==> src/rtl/led_pattern_gen.sv <==
// rtl/led_pattern_gen.sv - multi-mode LED pattern engine (count, scan, blink, PWM breathe)
module led_pattern_gen #(
    parameter int NUM_LEDS        = 4,
    parameter int CLK_FREQ_HZ     = 50000000,
    parameter int TICK_HZ         = 1000,
    parameter int BASE_STEP_TICKS = 500,
    parameter int PWM_BITS        = 8
) (
    input  logic                clk_50mhz,
    input  logic                rst_n,
    input  logic [1:0]          mode_sel,
    input  logic [1:0]          rate_sel,
    input  logic                pause,
    output logic [NUM_LEDS-1:0] led,
    output logic                step_stb
);
    typedef enum logic [1:0] {M_COUNT, M_SCAN, M_BLINK, M_BREATHE} mode_t;

    localparam int PRESC_MAX = CLK_FREQ_HZ / TICK_HZ - 1;
    localparam int PW  = (PRESC_MAX > 0) ? $clog2(PRESC_MAX + 1) : 1;
    localparam int SW  = (BASE_STEP_TICKS > 1) ? $clog2(BASE_STEP_TICKS) : 1;
    localparam int SW1 = SW + 1;

    localparam logic [PW-1:0]       PRESC_TC = PW'(PRESC_MAX);
    localparam logic [SW:0]         BASE_V   = SW1'(BASE_STEP_TICKS);
    localparam logic [SW:0]         ONE_S    = SW1'(1);
    localparam logic [PWM_BITS-1:0] DUTY_TOP = '1;
    localparam logic [PWM_BITS-1:0] DUTY_PEN = DUTY_TOP - PWM_BITS'(1);
    localparam logic [PWM_BITS-1:0] DUTY_ONE = PWM_BITS'(1);
    localparam logic [NUM_LEDS-1:0] LED_ONE  = NUM_LEDS'(1);

    mode_t               mode_q;
    logic [PW-1:0]       presc;
    logic [SW-1:0]       step_cnt;
    logic [PWM_BITS-1:0] pwm_cnt;
    logic [PWM_BITS-1:0] duty;
    logic                breathe_up;
    logic                scan_up;
    logic [SW:0]         period;
    logic [SW:0]         term;
    logic                tick;
    logic                step;

    // A shifted-out period of zero still has to step, so it is clamped to one tick.
    always_comb begin
        period = BASE_V >> rate_sel;
        if (period == '0)
            period = ONE_S;
        term = period - ONE_S;
        tick = (presc == PRESC_TC);
        step = tick && ({1'b0, step_cnt} == term);
    end

    always_ff @(posedge clk_50mhz or negedge rst_n) begin
        if (!rst_n) begin
            mode_q     <= M_COUNT;
            presc      <= '0;
            step_cnt   <= '0;
            pwm_cnt    <= '0;
            duty       <= '0;
            breathe_up <= 1'b1;
            scan_up    <= 1'b1;
            led        <= '0;
            step_stb   <= 1'b0;
        end else begin
            step_stb <= 1'b0;
            if (!pause) begin
                pwm_cnt <= pwm_cnt + PWM_BITS'(1);
                if (mode_sel != mode_q) begin
                    mode_q     <= mode_t'(mode_sel);
                    presc      <= '0;
                    step_cnt   <= '0;
                    duty       <= '0;
                    breathe_up <= 1'b1;
                    scan_up    <= 1'b1;
                    led        <= (mode_t'(mode_sel) == M_SCAN) ? LED_ONE : '0;
                end else begin
                    presc <= tick ? '0 : presc + PW'(1);
                    // Counter beyond a freshly shortened terminal wraps silently.
                    if (tick)
                        step_cnt <= ({1'b0, step_cnt} >= term) ? '0 : step_cnt + SW'(1);

                    if (mode_q == M_BREATHE) begin
                        led <= {NUM_LEDS{pwm_cnt < duty}};
                        if (tick) begin
                            if (breathe_up) begin
                                duty <= duty + DUTY_ONE;
                                if (duty == DUTY_PEN) begin
                                    breathe_up <= 1'b0;
                                    step_stb   <= 1'b1;
                                end
                            end else begin
                                duty <= duty - DUTY_ONE;
                                if (duty == DUTY_ONE) begin
                                    breathe_up <= 1'b1;
                                    step_stb   <= 1'b1;
                                end
                            end
                        end
                    end else if (step) begin
                        step_stb <= 1'b1;
                        case (mode_q)
                            M_COUNT: led <= led + LED_ONE;
                            M_BLINK: led <= ~led;
                            default: begin
                                if (NUM_LEDS == 1) begin
                                    led <= LED_ONE;
                                end else if (scan_up) begin
                                    if (led[NUM_LEDS-1]) begin
                                        led     <= led >> 1;
                                        scan_up <= 1'b0;
                                    end else begin
                                        led <= led << 1;
                                    end
                                end else begin
                                    if (led[0]) begin
                                        led     <= led << 1;
                                        scan_up <= 1'b1;
                                    end else begin
                                        led <= led >> 1;
                                    end
                                end
                            end
                        endcase
                    end
                end
            end
        end
    end
endmodule

==> config.mk <==
export PLATFORM = asap7
export DESIGN_NAME = led_pattern_gen
export DESIGN_NICKNAME = d
export VERILOG_FILES = /design/src/rtl/led_pattern_gen.sv
export SDC_FILE = /design/constraint.sdc
export NUM_CORES = 1
export LEC_CHECK = 0
export ABC_AREA = 0
export BUFFER_PORTS_ARGS = -buffer_cell BUFx2_ASAP7_75t_R
export CELL_PAD_IN_SITES_DETAIL_PLACEMENT = 1
export CELL_PAD_IN_SITES_GLOBAL_PLACEMENT = 2
export CORE_MARGIN = 1
export CORE_UTILIZATION = 38
export CORNER = BC
export CTS_CLUSTER_SIZE = 24
export DETAILED_ROUTE_END_ITERATION = 8
export PLACE_DENSITY_LB_ADDON = 0.1
export RECOVER_POWER = 100
export SYNTH_ARGS = -nofsm -noshare
export SYNTH_HDL_FRONTEND = slang
export SYNTH_SLANG_ARGS = --single-unit
==> constraint.sdc <==
# times in ps, capacitances in fF
create_clock -name clk_50mhz -period 279 [get_ports clk_50mhz]
set_input_delay 13.95 -clock clk_50mhz [delete_from_list [all_inputs] [get_ports clk_50mhz]]
set_output_delay 13.95 -clock clk_50mhz [all_outputs]
set_load 2 [all_outputs]
==> asap7_excerpts/config.mk <==
# From asap7/config.mk (excerpt)
# The design's config.mk overrides what is set with ?=.
export DONT_USE_CELLS          = *x1p*_ASAP7* *xp*_ASAP7*
export DONT_USE_CELLS          += SDF* ICG*
export IO_PLACER_H             ?= M4
export IO_PLACER_V             ?= M5
export MIN_ROUTING_LAYER       ?= M2
export MIN_CLK_ROUTING_LAYER   ?= M4
export MAX_ROUTING_LAYER       ?= M7
==> asap7_excerpts/tech.lef <==
# From asap7/lef/asap7_tech_1x_201209.lef (excerpt)
LAYER M1
  TYPE ROUTING ;
  DIRECTION VERTICAL ;
  PITCH 0.036 ;
  WIDTH 0.018 ;
END M1
LAYER M2
  TYPE ROUTING ;
  DIRECTION HORIZONTAL ;
  WIDTH 0.018 ;
  PITCH 0.045 0.036 ;
END M2
LAYER M3
  TYPE ROUTING ;
  DIRECTION VERTICAL ;
  PITCH 0.036 ;
  WIDTH 0.018 ;
END M3
LAYER M4
  TYPE ROUTING ;
  DIRECTION HORIZONTAL ;
  PITCH 0.048 ;
  WIDTH 0.024 ;
END M4
LAYER M5
  TYPE ROUTING ;
  DIRECTION VERTICAL ;
  PITCH 0.048 ;
  WIDTH 0.024 ;
END M5
LAYER M6
  TYPE ROUTING ;
  DIRECTION HORIZONTAL ;
  PITCH 0.064 ;
  WIDTH 0.032 ;
END M6
LAYER M7
  TYPE ROUTING ;
  DIRECTION VERTICAL ;
  PITCH 0.064 ;
  WIDTH 0.032 ;
  TYPE ROUTING ;
  DIRECTION VERTICAL ;
END M7
# From asap7/lef/asap7sc7p5t_28_R_1x_220121a.lef (excerpt)
SITE asap7sc7p5t
  CLASS CORE ;
  SIZE 0.054 BY 0.270 ;
END asap7sc7p5t
==> asap7_excerpts/setRC.tcl <==
# From asap7/setRC.tcl (excerpt)
# Resistance in kohm and capacitance in fF, per um of wire. Final timing uses extracted values instead.
set_layer_rc -layer M2 -resistance 4.62311E-02 -capacitance 1.84542E-01
set_layer_rc -layer M3 -resistance 3.63251E-02 -capacitance 1.53955E-01
set_layer_rc -layer M4 -resistance 2.03083E-02 -capacitance 1.89434E-01
set_layer_rc -layer M5 -resistance 1.93005E-02 -capacitance 1.71593E-01
set_layer_rc -layer M6 -resistance 1.18619E-02 -capacitance 1.76146E-01
set_layer_rc -layer M7 -resistance 1.25311E-02 -capacitance 1.47030E-01
set_wire_rc -signal -resistance 3.23151E-02 -capacitance 1.73323E-01
set_wire_rc -clock -resistance 5.13971E-02 -capacitance 1.44549E-01
==> asap7_excerpts/cells.lib <==
/* Parts of the Liberty data used for synthesis and timing (excerpt, values as in the source).
   Cells: for some kinds of gate, the type with the most total area after synthesis of run 1. It
   also covers part of the worst setup path after synthesis of run 1. Delay tables are given for
   some arcs of that path. The other tables are samples, cut to their first index points. Units and
   nominal conditions, the same in each file, are given once. Other cells, attributes and tables are
   omitted. */
/* asap7/lib/NLDM/asap7sc7p5t_AO_RVT_FF_nldm_211120.lib.gz */
library (asap7sc7p5t_AO_RVT_FF_nldm_211120) {
  delay_model : table_lookup;
  capacitive_load_unit (1,ff);
  leakage_power_unit : "1pW";
  time_unit : "1ps";
  voltage_unit : "1V";
  nom_temperature : 0;
  nom_voltage : 0.77;
  operating_conditions (PVT_0P77V_0C) {
    process : 1;
    temperature : 0;
    voltage : 0.77;
  }
  cell (AO21x1_ASAP7_75t_R) {
    area : 0.08748;
    leakage_power () {
      value : 82.0151;
    }
    pin (Y) {
      direction : output;
      function : "(A1 * A2) + (B)";
    }
    pin (A1) {
      direction : input;
      capacitance : 0.620008;
      rise_capacitance : 0.620008;
      fall_capacitance : 0.611597;
    }
    pin (A2) {
      direction : input;
      capacitance : 0.634173;
      rise_capacitance : 0.634173;
      fall_capacitance : 0.634001;
    }
    pin (B) {
      direction : input;
      capacitance : 0.634463;
      rise_capacitance : 0.626818;
      fall_capacitance : 0.634463;
    }
  }
}
/* asap7/lib/NLDM/asap7sc7p5t_INVBUF_RVT_FF_nldm_220122.lib.gz */
library (asap7sc7p5t_INVBUF_RVT_FF_nldm_211120) {
  cell (INVx1_ASAP7_75t_R) {
    area : 0.04374;
    leakage_power () {
      value : 32.6162;
    }
    pin (Y) {
      direction : output;
      function : "!A";
    }
    pin (A) {
      direction : input;
      capacitance : 0.683716;
      rise_capacitance : 0.683678;
      fall_capacitance : 0.683716;
    }
  }
}
/* asap7/lib/NLDM/asap7sc7p5t_SIMPLE_RVT_FF_nldm_211120.lib.gz */
library (asap7sc7p5t_SIMPLE_RVT_FF_nldm_250407) {
  lu_table_template (delay_template_7x7) {
    variable_1 : input_net_transition;
    variable_2 : total_output_net_capacitance;
  }
  power_lut_template (power_template_7x7) {
    variable_1 : input_transition_time;
    variable_2 : total_output_net_capacitance;
  }
  cell (AND2x4_ASAP7_75t_R) {
    area : 0.1458;
    pin (Y) {
      direction : output;
      function : "(A * B)";
      timing () {
        related_pin : "B";
        timing_sense : positive_unate;
        timing_type : combinational;
        cell_rise (delay_template_7x7) {
          index_1 ("5, 10, 20, 40, 80, 160, 320");
          index_2 ("2.88, 5.76, 11.52, 23.04, 46.08, 92.16, 184.32");
          values ( \
            "14.0492, 16.5452, 20.8609, 28.7808, 44.1583, 74.7182, 135.736", \
            "15.5063, 17.9984, 22.314, 30.2444, 45.6274, 76.1916, 137.231", \
            "18.0845, 20.5913, 24.9055, 32.8447, 48.2361, 78.8027, 139.829", \
            "21.4356, 23.9774, 28.3677, 36.4382, 51.8432, 82.4045, 143.436", \
            "25.8018, 28.368, 32.7724, 40.7737, 56.2754, 86.9663, 148", \
            "31.0228, 33.8, 38.2879, 46.2863, 61.7711, 92.3017, 153.415", \
            "36.722, 39.8837, 44.7788, 52.8986, 68.2832, 98.8478, 159.849" \
          );
        }
      }
    }
    pin (A) {
      direction : input;
      capacitance : 1.12829;
      rise_capacitance : 1.12829;
      fall_capacitance : 1.10568;
    }
    pin (B) {
      direction : input;
      capacitance : 1.0873;
      rise_capacitance : 1.08537;
      fall_capacitance : 1.0873;
    }
  }
  cell (AND3x1_ASAP7_75t_R) {
    area : 0.08748;
    cell_leakage_power : 64.4823;
    leakage_power () {
      value : 64.4823;
    }
    pin (Y) {
      direction : output;
      function : "(A * B * C)";
      internal_power () {
        related_pin : "C";
        rise_power (power_template_7x7) {
          index_1 ("5, 10, 20");
          index_2 ("0.72, 1.44");
          values ( \
            "0.362125, 0.371959", \
            "0.351447, 0.361175", \
            "0.34154, 0.347904" \
          );
        }
      }
    }
    pin (A) {
      direction : input;
      capacitance : 0.653322;
      rise_capacitance : 0.652422;
      fall_capacitance : 0.653322;
    }
    pin (B) {
      direction : input;
      capacitance : 0.612447;
      rise_capacitance : 0.612447;
      fall_capacitance : 0.601276;
    }
    pin (C) {
      direction : input;
      capacitance : 0.645417;
      rise_capacitance : 0.645417;
      fall_capacitance : 0.633478;
    }
  }
  cell (OR3x1_ASAP7_75t_R) {
    area : 0.08748;
    pin (Y) {
      direction : output;
      function : "(A) + (B) + (C)";
      timing () {
        related_pin : "C";
        timing_sense : positive_unate;
        timing_type : combinational;
        cell_fall (delay_template_7x7) {
          index_1 ("5, 10, 20, 40, 80, 160, 320");
          index_2 ("0.72, 1.44, 2.88, 5.76, 11.52, 23.04, 46.08");
          values ( \
            "19.7481, 22.3152, 26.5745, 33.9556, 47.627, 74.3527, 127.546", \
            "20.6325, 23.1986, 27.4568, 34.8433, 48.5186, 75.2448, 128.466", \
            "22.3352, 24.8895, 29.1497, 36.5426, 50.231, 76.9363, 130.167", \
            "24.8863, 27.5249, 31.9081, 39.4055, 53.1461, 79.8719, 133.097", \
            "28.8688, 31.6153, 36.1276, 43.787, 57.6517, 84.5071, 137.781", \
            "35.5537, 38.5003, 43.2339, 51.0964, 65.1403, 92.0723, 145.468", \
            "46.9844, 50.262, 55.4162, 63.687, 78.1133, 105.19, 158.615" \
          );
        }
      }
    }
    pin (A) {
      direction : input;
      capacitance : 0.653695;
      rise_capacitance : 0.653695;
      fall_capacitance : 0.652467;
    }
    pin (B) {
      direction : input;
      capacitance : 0.613187;
      rise_capacitance : 0.60146;
      fall_capacitance : 0.613187;
    }
    pin (C) {
      direction : input;
      capacitance : 0.646268;
      rise_capacitance : 0.633163;
      fall_capacitance : 0.646268;
    }
  }
  cell (XNOR2x1_ASAP7_75t_R) {
    area : 0.17496;
    pin (Y) {
      direction : output;
      function : "(A * B) + (!A * !B)";
      timing () {
        related_pin : "B";
        timing_sense : non_unate;
        timing_type : combinational;
        cell_rise (delay_template_7x7) {
          index_1 ("5, 10, 20, 40, 80, 160, 320");
          index_2 ("0.72, 1.44, 2.88, 5.76, 11.52, 23.04, 46.08");
          values ( \
            "7.48955, 9.42992, 13.1912, 20.5606, 35.1665, 64.327, 122.584", \
            "8.69749, 10.626, 14.3929, 21.7887, 36.4105, 65.5635, 123.844", \
            "10.4827, 12.7339, 16.782, 24.187, 38.8596, 68.0303, 126.346", \
            "13.1471, 15.8437, 20.5617, 28.8471, 43.7112, 72.9112, 131.223", \
            "17.0647, 20.4156, 26.1903, 36.0884, 52.9014, 82.6742, 141.003", \
            "23.2177, 27.3522, 34.4944, 46.808, 66.8938, 101.004, 160.736", \
            "32.6497, 38.0876, 47.2901, 62.5635, 87.5743, 128.546, 197.043" \
          );
        }
      }
    }
    pin (A) {
      direction : input;
      capacitance : 1.68122;
      rise_capacitance : 1.63658;
      fall_capacitance : 1.68122;
    }
    pin (B) {
      direction : input;
      capacitance : 1.69924;
      rise_capacitance : 1.68495;
      fall_capacitance : 1.69924;
    }
  }
  cell (XNOR2x2_ASAP7_75t_R) {
    area : 0.16038;
    cell_leakage_power : 154.365;
    leakage_power () {
      value : 154.365;
    }
    pin (Y) {
      direction : output;
      function : "(A * B) + (!A * !B)";
    }
    pin (A) {
      direction : input;
      capacitance : 1.08224;
      rise_capacitance : 1.07583;
      fall_capacitance : 1.08224;
    }
    pin (B) {
      direction : input;
      capacitance : 1.01434;
      rise_capacitance : 1.01434;
      fall_capacitance : 0.918217;
    }
  }
}
/* asap7/lib/NLDM/asap7sc7p5t_SEQ_RVT_FF_nldm_220123.lib */
library (asap7sc7p5t_SEQ_RVT_FF_nldm_220123) {
  power_lut_template (passive_power_template_7x1) {
    variable_1 : input_transition_time;
  }
  cell (DFFASRHQNx1_ASAP7_75t_R) {
    area : 0.37908;
    leakage_power () {
      value : 190.671;
    }
    pin (QN) {
      direction : output;
      function : "IQN";
    }
    pin (CLK) {
      direction : input;
      capacitance : 0.503152;
      rise_capacitance : 0.503152;
      fall_capacitance : 0.502958;
      internal_power () {
        when : "(!D * !RESETN * !SETN * !QN)";
        rise_power (passive_power_template_7x1) {
          index_1 ("5, 10");
          values ( \
            "0.3345, 0.32966" \
          );
        }
      }
    }
    pin (D) {
      direction : input;
      capacitance : 0.623429;
      rise_capacitance : 0.623429;
      fall_capacitance : 0.620511;
    }
    pin (RESETN) {
      direction : input;
      capacitance : 0.802909;
      rise_capacitance : 0.802909;
      fall_capacitance : 0.800303;
    }
    pin (SETN) {
      direction : input;
      capacitance : 1.16446;
      rise_capacitance : 1.16211;
      fall_capacitance : 1.16446;
    }
    ff (IQN,IQNN) {
      clear : "!SETN";
      clocked_on : "CLK";
      next_state : "!D";
      preset : "!RESETN";
    }
  }
}
== Word level (Yosys, flattened, before mapping) ==
Cells that the tools add are included.
Word-level totals
  register bits: 50
  input bits: 7
  output and inout port bits: 5
  word-level logic and storage cells: 82
Cells by class
  add/subtract/negate cells: 7
  magnitude comparators: 2
  equal/unequal tests: 10
  shift operators: 1
  mux-type cells: 38
  bitwise gates (word level): 2
  reductions and logical operators: 13
Operators by type and width (number)
  16-bit two-way mux: 2
  8-bit two-way mux: 4
  9-bit two-way mux: 3
  4-bit two-way mux: 6
  1-bit two-way mux: 21
  16-bit by 1-bit adder with 16-bit output, second input constant: 1
  8-bit by 1-bit adder with 8-bit output, second input constant: 2
  16-bit equality test, second input constant: 1
  9-bit by 10-bit equality test with 1-bit output: 1
  9-bit by 10-bit greater-or-equal comparator with 1-bit output: 1
  10-bit logical NOT: 1
  10-bit two-way mux: 1
  9-bit by 2-bit >> shifter with 10-bit output, first input constant: 1
  10-bit by 1-bit subtractor with 10-bit output, second input constant: 1
  9-bit by 1-bit adder with 9-bit output, second input constant: 1
  8-bit by 1-bit equality test with 1-bit output, second input constant: 1
  8-bit equality test, second input constant: 1
  8-bit less-than comparator: 1
  4-bit one-hot mux with 2 select lines: 1
  8-bit by 1-bit subtractor with 8-bit output, second input constant: 1
  2-bit AND reduction: 3
  2-bit nonzero test: 3
  4-bit by 1-bit adder with 4-bit output, second input constant: 1
  2-bit equality test, second input constant: 2
  12 further kinds: 12

== Logic depth before layout (Yosys ltp) ==
Gate-level depths: netlist of run 1.
  depth in word-level cells: 10
  depth in mapped cells: 10
  depth with buffers taken out: 7

== Worst setup path before layout of run 1 ==
Ideal clock, no wire load.
  path type: reg2reg
  from: reg presc[0]
  to: reg presc[15]
  setup time: 14.6 ps
  arrival time: 261.6 ps
  data required time: 264.4 ps
  path slack: 2.8 ps
  stages on the path, launching flop included: 8
  path buffers: 0
  clock period less this slack: 276.2 ps
  path through: DFFASRHQNx1 > OR4x1 > OR5x1 > OR5x1 > OR3x1 > OR3x1 > XNOR2x1 > AND2x4
Between the ends
  word-level cells in the longest chain between the ends: 3
  elaborated cells on any way between the ends: 4
  classes of those cells: add/sub (1); eq/ne (1); mux (2)
Ends and longest elaborated chain
  start, declared: RTL line 33  | logic [PW-1:0] presc;
  start signal, assigned: RTL line 78  | presc <= tick ? '0 : presc + PW'(1);
  16-bit by 1-bit adder with 16-bit output or 16-bit equality test (tied branches): RTL line 78, 50
  16-bit two-way mux (*): RTL line 78
  16-bit two-way mux (*): RTL line 69  | if (mode_sel != mode_q) begin
Every way passes the cells marked *; elsewhere a longest branch is shown, timed or not.
A chain may end at the register's enable or synchronous reset.

== Final worst setup path of run 1 ==
  from: reg presc[2]
  to: reg presc[15]
The elaborated chain is that of the path after synthesis.

== The excerpt's cells in the synthesized netlist of run 1 ==
Instances and area
  DFFASRHQNx1: number 50, area of all instances 18.954 um^2
  AND3x1: number 28, area of all instances 2.449 um^2
  XNOR2x2: number 13, area of all instances 2.085 um^2
  AO21x1: number 23, area of all instances 2.012 um^2
  INVx1: number 43, area of all instances 1.881 um^2
  OR3x1: number 18, area of all instances 1.575 um^2
  XNOR2x1: number 1, area of all instances 0.175 um^2
  AND2x4: number 1, area of all instances 0.146 um^2
  types not in the excerpt (24): number 193, area of all instances 19.814 um^2
  all cells: number 370, area of all instances 49.091 um^2

== Cell delays on the worst setup path before layout of run 1 ==
Ideal clock, no wire load.
Start of the path
  path type: reg2reg
  clock arrival at the launching flip-flop: 0.0 ps
Arc by arc
  DFFASRHQNx1: pins CLK->QN, edges rise->fall, slew at the input 0.0 ps, load 4.96 fF, arc delay 52.2 ps
  OR4x1: pins A->Y, edges fall->fall, slew at the input 36.7 ps, load 3.54 fF, arc delay 39.1 ps
  OR5x1: pins E->Y, edges fall->fall, slew at the input 24.3 ps, load 3.51 fF, arc delay 44.5 ps
  OR5x1: pins E->Y, edges fall->fall, slew at the input 25.8 ps, load 2.93 fF, arc delay 43.0 ps
  OR3x1: pins C->Y, edges fall->fall, slew at the input 23.0 ps, load 2.90 fF, arc delay 29.6 ps
  OR3x1: pins C->Y, edges fall->fall, slew at the input 19.4 ps, load 2.30 fF, arc delay 27.3 ps
  XNOR2x1: pins B->Y, edges fall->rise, slew at the input 16.6 ps, load 1.09 fF, arc delay 11.0 ps
  AND2x4: pins B->Y, edges rise->rise, slew at the input 15.5 ps, load 0.62 fF, arc delay 15.0 ps
At the end point
  arrival time: 261.6 ps
  data required time: 264.4 ps
  path slack: 2.8 ps

==> results of run 1 <==
==> per-layer routing <==
layer,wire length [µm],vias to the layer above
M1,-,1347
M2,407,1982
M3,501,89
M4,40,17
M5,17,0
M6,0,0
M7,0,-
==> logic make-up after synthesis <==
family                     after synthesis  share of synthesized area
AOI/OAI and AO/OA                       87                      0.198
xor gates and xnor gates                22                     0.0722
adders and majority gates                2                    0.00535
buffers and inverters                   67                     0.0740
DFF                                     50                      0.386
other                                    1                   0.000891
and+or+nand+nor                        141                      0.264
==> worst max-delay path, delay by kind of cell, from the launching register on <==
family	cells	cell delay [ps]
DFF	1	53
and+or+nand+nor	6	179
xor gates and xnor gates	1	12
==> metrics by stage <==
step	worst slack, ps	hold WS (ps)	area, µm²	power (W)
3_5_place_dp	25.5	33.2	53.8	0.000521
4_1_cts	23.2	1.55	55.2	0.000678
5_1_grt	16.4	2.06	55.1	0.000699
6_report	24.5	4.25	55.1	0.000669
3_3_place_gp	28.2	33.3	53.8	0.000517
2_1_floorplan	2.83	-11.8	51.2	0.000488
==> where the power goes <==
part	switching [W]	total (W)	internal (W)
Clock	0.0000922	0.000155	0.0000633
Sequential	0.0000511	0.000277	0.000226
Combinational	0.000111	0.000237	0.000126
Total	0.000254	0.000669	0.000415
==> registers in the layout, summed over array words and instances (netlist names) <==
register / flops
breathe_up: 1
duty: 8
led: 4
mode_q: 2
presc: 16
pwm_cnt: 8
scan_up: 1
step_cnt: 9
step_stb: 1
==> cells in the mapped netlist (9+ instances only) <==
cell type	count	area share
DFFASRHQNx1	50	0.39
INVx1	43	0.038
AND3x1	28	0.050
BUFx2	24	0.036
AO21x1	23	0.041
NOR2x1	21	0.037
NAND2x1	20	0.036
OR3x1	18	0.032
OA21x2	16	0.033
AND2x2	15	0.027
OAI21x1	13	0.031
OR2x2	13	0.023
XNOR2x2	13	0.042
AND4x1	9	0.019
==> worst max path at each step <==
stage / start / to / slack (ps)
floorplan: presc[0]$_DFFE_PN0N_ / presc[15]$_DFFE_PN0N_ / 3
global placement: presc[2]$_DFFE_PN0N_ / presc[15]$_DFFE_PN0N_ / 28
detailed placement: presc[2]$_DFFE_PN0N_ / presc[15]$_DFFE_PN0N_ / 26
CTS: presc[2]$_DFFE_PN0N_ / presc[15]$_DFFE_PN0N_ / 23
global route: presc[2]$_DFFE_PN0N_ / duty[6]$_DFFE_PN0P_ / 16
finish: presc[2]$_DFFE_PN0N_ / presc[15]$_DFFE_PN0N_ / 25
==> placed cells by master, fill, tap and decap left out, drive strengths merged, types with 4 or more instances in the layout <==
master	netlist	routed
DFFASRHQN	50	50
TIEHI	1	50
INV	43	45
BUF	24	38
AND3	28	28
AO21	23	23
NOR2	21	21
NAND2	20	20
OR3	18	18
OA21	16	16
AND2	16	16
XNOR2	14	14
OR2	13	13
OAI21	13	13
AND4	9	9
XOR2	8	8
AOI21	8	8
OA211	7	7
OR4	6	6
AND5	5	5
AO32	5	5
OAI22	5	5
OR5	4	4
AO22	4	4
==> what timing repair did <==
| action | in CTS | in global routing |
|---|---|---|
| hold endpoints to repair | 32 | 0 |
| setup buffers | 0 | 0 |
| hold buffers | 8 | 0 |
| gates resized for setup | 0 | 0 |
==> final cells by class <==
cell class                      count  area share
Sequential cell                    50       0.344
Clock buffer                        6      0.0124
Clock inverter                      2     0.00265
Tap cell                           82      0.0434
Tie cell                           50      0.0397
Timing Repair Buffer               32      0.0431
Inverter                           43      0.0341
Multi-Input combinational cell    252       0.480
==> results_dict.tcl, run 1 <==
set metrics [dict create \
    status "complete, no violations" \
    track_usage 0.0707 \
    period_share 0.912 \
    powerDensity_mw_per_mm2 12100 \
    final_cells 517 \
    areaGrowthSynthToFinish_pct 12.2 \
    fmax_mhz 3930 \
    hold_end "presc[3]$_DFFE_PN0N_" \
    ys_ff_latch 50 \
    grt_pass1_vias 3356 \
    cts.clk_slew.worst_paths_ps 21 \
    rsz0062_at_grt "false" \
    clock_path_buffers 2 \
    drive_gt1_frac 0.267 \
    cts_sinks 50 \
    cts_htree_levels 2 \
    drt-total-wl_um 967 \
    synth_cell_type_count 32 \
    root_buffer "BUFx4" \
    r2r_end "presc[15]$_DFFE_PN0N_" \
    cpMaxStageDelayCell "DFFASRHQNx1" \
    via_per_inst 6.64 \
    avgSynthCellArea_um2 0.133 \
    synthArstFlopShare 1.00 \
    first_pass_iters 4 \
    r2r-start "presc[2]$_DFFE_PN0N_" \
    die_x_um 13.4 \
    grt_overflow_total 0 \
    worstPathCellList "OR4x1, OR5x1, OR5x1, OR3x1, OR3x1, XNOR2x1, AND2x4" \
    whs_path_depth 2 \
    slew_violations 0 \
    maxCapViolCount 0 \
    hp-class "in -> reg" \
    critPathLaunchType "flip-flop" \
    core_area_um2 126 \
    start_util 0.391 \
    placed_cells 501 \
    seq_area_frac_synth 0.386 \
    io_pins 12 \
    ff2ff_setup_slack_ps 25 \
    m4_usage 0.0179 \
    hp-start "pause" \
    grt-busiest-layer "M2" \
    grt_start_max_net_pins 20 \
    setup_tns_ps 0 \
    ir_drop_mv 3.49 \
    antenna_left 0 \
    cts_buffers 5 \
    nFillCells 825 \
    critPathCaptureType "flip-flop" \
    netlist_instances 370 \
    die_y_um 13.4 \
    drcViolationCount 0 \
    synth_area_um2 49.1 \
    report.final.hold_viol_count 0 \
    vias 3435 \
    regArea_um2 19.0 \
    io_buffer_count 11 \
    worstPathArrival_ps 289 \
    rows 41 \
    max_slew_margin 0.775 \
    use_m3 0.151 \
    leakage_nw 27.9 \
    clk_latency_ps 46 \
    cp.required_ps 313 \
    worstRegToRegCells 7 \
    yosys_warnings 1 \
    max_stage_delay_ps 53 \
    post-route-min-period_ps 254 \
    critPathKind "reg -> reg" \
    finalClockSkew_ps 3.74 \
    hpwlAfterDp_um 721 \
    fin_nets 441 \
    first_iter_violations 42 \
    wl_per_cell_um 1.87 \
    dieArea_um2 179 \
    cp_max_fo 4 \
    multi_input_area_um2 26.5 \
    insertedDiodeCount 0 \
    globalplace.congestion 0.536 \
    setup_viol 0 \
    worst_slew_pin_slew_ps 72.0 \
    grt_pass1_wl_um 1620 \
    synth_ff_type "DFFASRHQNx1" \
    grt_use_m2 0.158 \
    cts_tree "done" \
    fin_util 0.439 \
]
Power figures use the tool's default switching activity.
==> run 2: changes to the inputs <==
--- a/config.mk
+++ b/config.mk
@@ -10,7 +10,7 @@
 export CELL_PAD_IN_SITES_DETAIL_PLACEMENT = 1
 export CELL_PAD_IN_SITES_GLOBAL_PLACEMENT = 2
 export CORE_MARGIN = 1
-export CORE_UTILIZATION = 38
+export CORE_UTILIZATION = 46
 export CORNER = BC
 export CTS_CLUSTER_SIZE = 24
 export DETAILED_ROUTE_END_ITERATION = 8
==> constraint.sdc (replaced) <==
# times in ps, capacitances in fF
create_clock -name clk_50mhz -period 300 [get_ports clk_50mhz]
set_input_delay 15 -clock clk_50mhz [delete_from_list [all_inputs] [get_ports clk_50mhz]]
set_output_delay 15 -clock clk_50mhz [all_outputs]
set_load 2 [all_outputs]
==> run 2 against run 1 <==
  * The run now ends with negative hold slack unresolved
  * Sequential power down 7.6%
  * Non-clock buffer count is 8 lower
  * Worst setup slack better by 1.5 ps
  * Combinational power shrank 8%
  * Global-route usage is 0.73 points higher
  * Die area shrank 15%
  * Via count increased by 0.38%
  * Design area decreased by 2.0%
  * Routed wire length decreased by 5.2%
  * Clock power shrank 26%
  * Critical path depth is the same
  * Critical path type unchanged
  * Cell count shrank 3.5%
==> results_dict.tcl, run 2 (synthesis gave the netlist of run 1 again) <==
set metrics [dict create \
    grt_start_max_net_pins 51 \
    grt_pass1_vias 3276 \
    cp.required_ps 331 \
    clock_power_share 0.193 \
    antenna_left 0 \
    die_y_um 12.3 \
    grt_overflow_total 0 \
    maxCapViolCount 0 \
    switchingPower_w 0.000225 \
    fin_nets 433 \
    rows 37 \
    m2_length_um 383 \
    fmax_mhz 3650 \
    report.final.hold_viol_count 2 \
    io_pins 12 \
    powerDensity_mw_per_mm2 10900 \
    slew_violations 0 \
    worstRegToRegCells 7 \
    status "finished with violations" \
    combPwrFrac 0.372 \
    clk_latency_ps 44 \
    finalClockSkew_ps 4.13 \
    ir_drop_mv 4.63 \
    hp-class "in -> async" \
    die_x_um 12.3 \
    drive_gt1_frac 0.249 \
    vias 3448 \
    critPathCaptureType "flip-flop" \
    first_iter_violations 108 \
    core_area_um2 102 \
    start_util 0.479 \
    place_area_um2 53.1 \
    swShare 0.382 \
    critPathKind "reg -> reg" \
    p_seq_frac 0.435 \
    track_usage 0.0780 \
    cts_tree "done" \
    areaGrowthSynthToFinish_pct 9.95 \
    io_buffer_count 11 \
    fin_util 0.527 \
    setup_tns_ps 0 \
    clock_path_buffers 2 \
    routed.top_layer "M5" \
    root_buffer "BUFx2" \
    cp_max_fo 5 \
    intPower_w 0.000364 \
    max_slew_margin 0.474 \
    worst_slew_pin_slew_ps 168 \
    period_share 0.913 \
    holdWs_ps -0.725 \
    setup_viol 0 \
    first_pass_iters 2 \
    setup_slack_ps 26.0 \
    dp_slack_ps 30.8 \
    cts.clk_slew.worst_paths_ps 30 \
    drcViolationCount 0 \
    drt-total-wl_um 917 \
    wl_m3_um 470 \
    reg.largest.list "presc: 16 flops, step_cnt: 9 flops" \
    grt_pass1_wl_um 1540 \
    cts_buffers 5 \
    post-route-min-period_ps 274 \
    m4_length_um 47 \
    leakage_nw 27.1 \
    dieArea_um2 152 \
    violations "negative hold slack" \
    final_cells 499 \
    globalplace.congestion 0.507 \
    placed_cells 488 \
    cts_htree_levels 2 \
    largest_register_ff_count 16 \
    hpwlAfterDp_um 674 \
    via_per_inst 6.91 \
    largest-register "presc" \
    final_cell_mix "DFFASRHQNx1, TIEHIx1, INVx1" \
    wl_per_cell_um 1.84 \
    critPathLaunchType "flip-flop" \
    fin_area_um2 54.0 \
    rsz0062_at_grt "false" \
    insertedDiodeCount 0 \
    worstPathArrival_ps 305 \
    cts_sinks 50 \
]
==> run 2: worst paths after layout <==
| kind | start | to | slack [ps] |
|---|---|---|---|
| max | presc[2]$_DFFE_PN0N_ | presc[15]$_DFFE_PN0N_ | 26 |
| min | rst_n | step_cnt[6]$_DFFE_PN0P_ | -0.7 |
| max reg2reg | presc[2]$_DFFE_PN0N_ | presc[15]$_DFFE_PN0N_ | 26 |
| min reg2reg | led[1]$_DFFE_PN0P_ | led[1]$_DFFE_PN0P_ | 48 |
| max in group asynchronous | rst_n | breathe_up$_DFFE_PN1P_ | 233 |
| min in group clk_50mhz | mode_sel[0] | mode_q[0]$_DFFE_PN0P_ | 10 |
==> run 2: area by class of cell <==
cell class,instances,area (µm²)
Fill cell,717,48.5
Multi-Input combinational cell,252,26.5
Sequential cell,50,19.0
Tie cell,50,2.19
Tap cell,74,2.16
Inverter,43,1.88
Timing Repair Buffer,24,1.79
Clock buffer,6,0.539
==> run 2: routing by layer <==
| layer | vias up | track usage |
|---|---|---|
| M7 | - | 0 |
| M6 | 0 | 0 |
| M5 | 0 | 0.0194 |
| M4 | 13 | 0.0241 |
| M3 | 96 | 0.156 |
| M2 | 2010 | 0.182 |
| M1 | 1329 | - |
==> run 2: power groups by stage <==
stage	sequential, W	clock (W)	combinational, W
floorplan	0.000247	0	0.000207
global route	0.000260	0.000126	0.000229
finish	0.000256	0.000114	0.000219
detailed placement	0.000262	0	0.000218
CTS	0.000257	0.000118	0.000221
global placement	0.000262	0	0.000216
==> run 2: critical path, cell delays in order, from the launching register on <==
cell and delay, ps:
DFFASRHQNx1 56, OR4x1 40, OR5x1 37, OR5x1 42, OR3x1 31, OR3x1 28
XNOR2x1 11, AND2x4 15
==> run 2: repair_timing <==
item                                   CTS  global route
hold buffers                             5             0
gates resized for setup                  0             0
endpoints found under the hold margin    3             0
setup buffers                            0             0
==> run 2: stage by stage <==
| stage | power (W) | hold slack, ps |
|---|---|---|
| after detailed placement | 0.000481 | 34.2 |
| after global placement | 0.000479 | 33.5 |
| after global routing | 0.000616 | 0.742 |
| after floorplan | 0.000454 | -10.8 |
| final | 0.000589 | -0.725 |
| after CTS | 0.000595 | 1.48 |
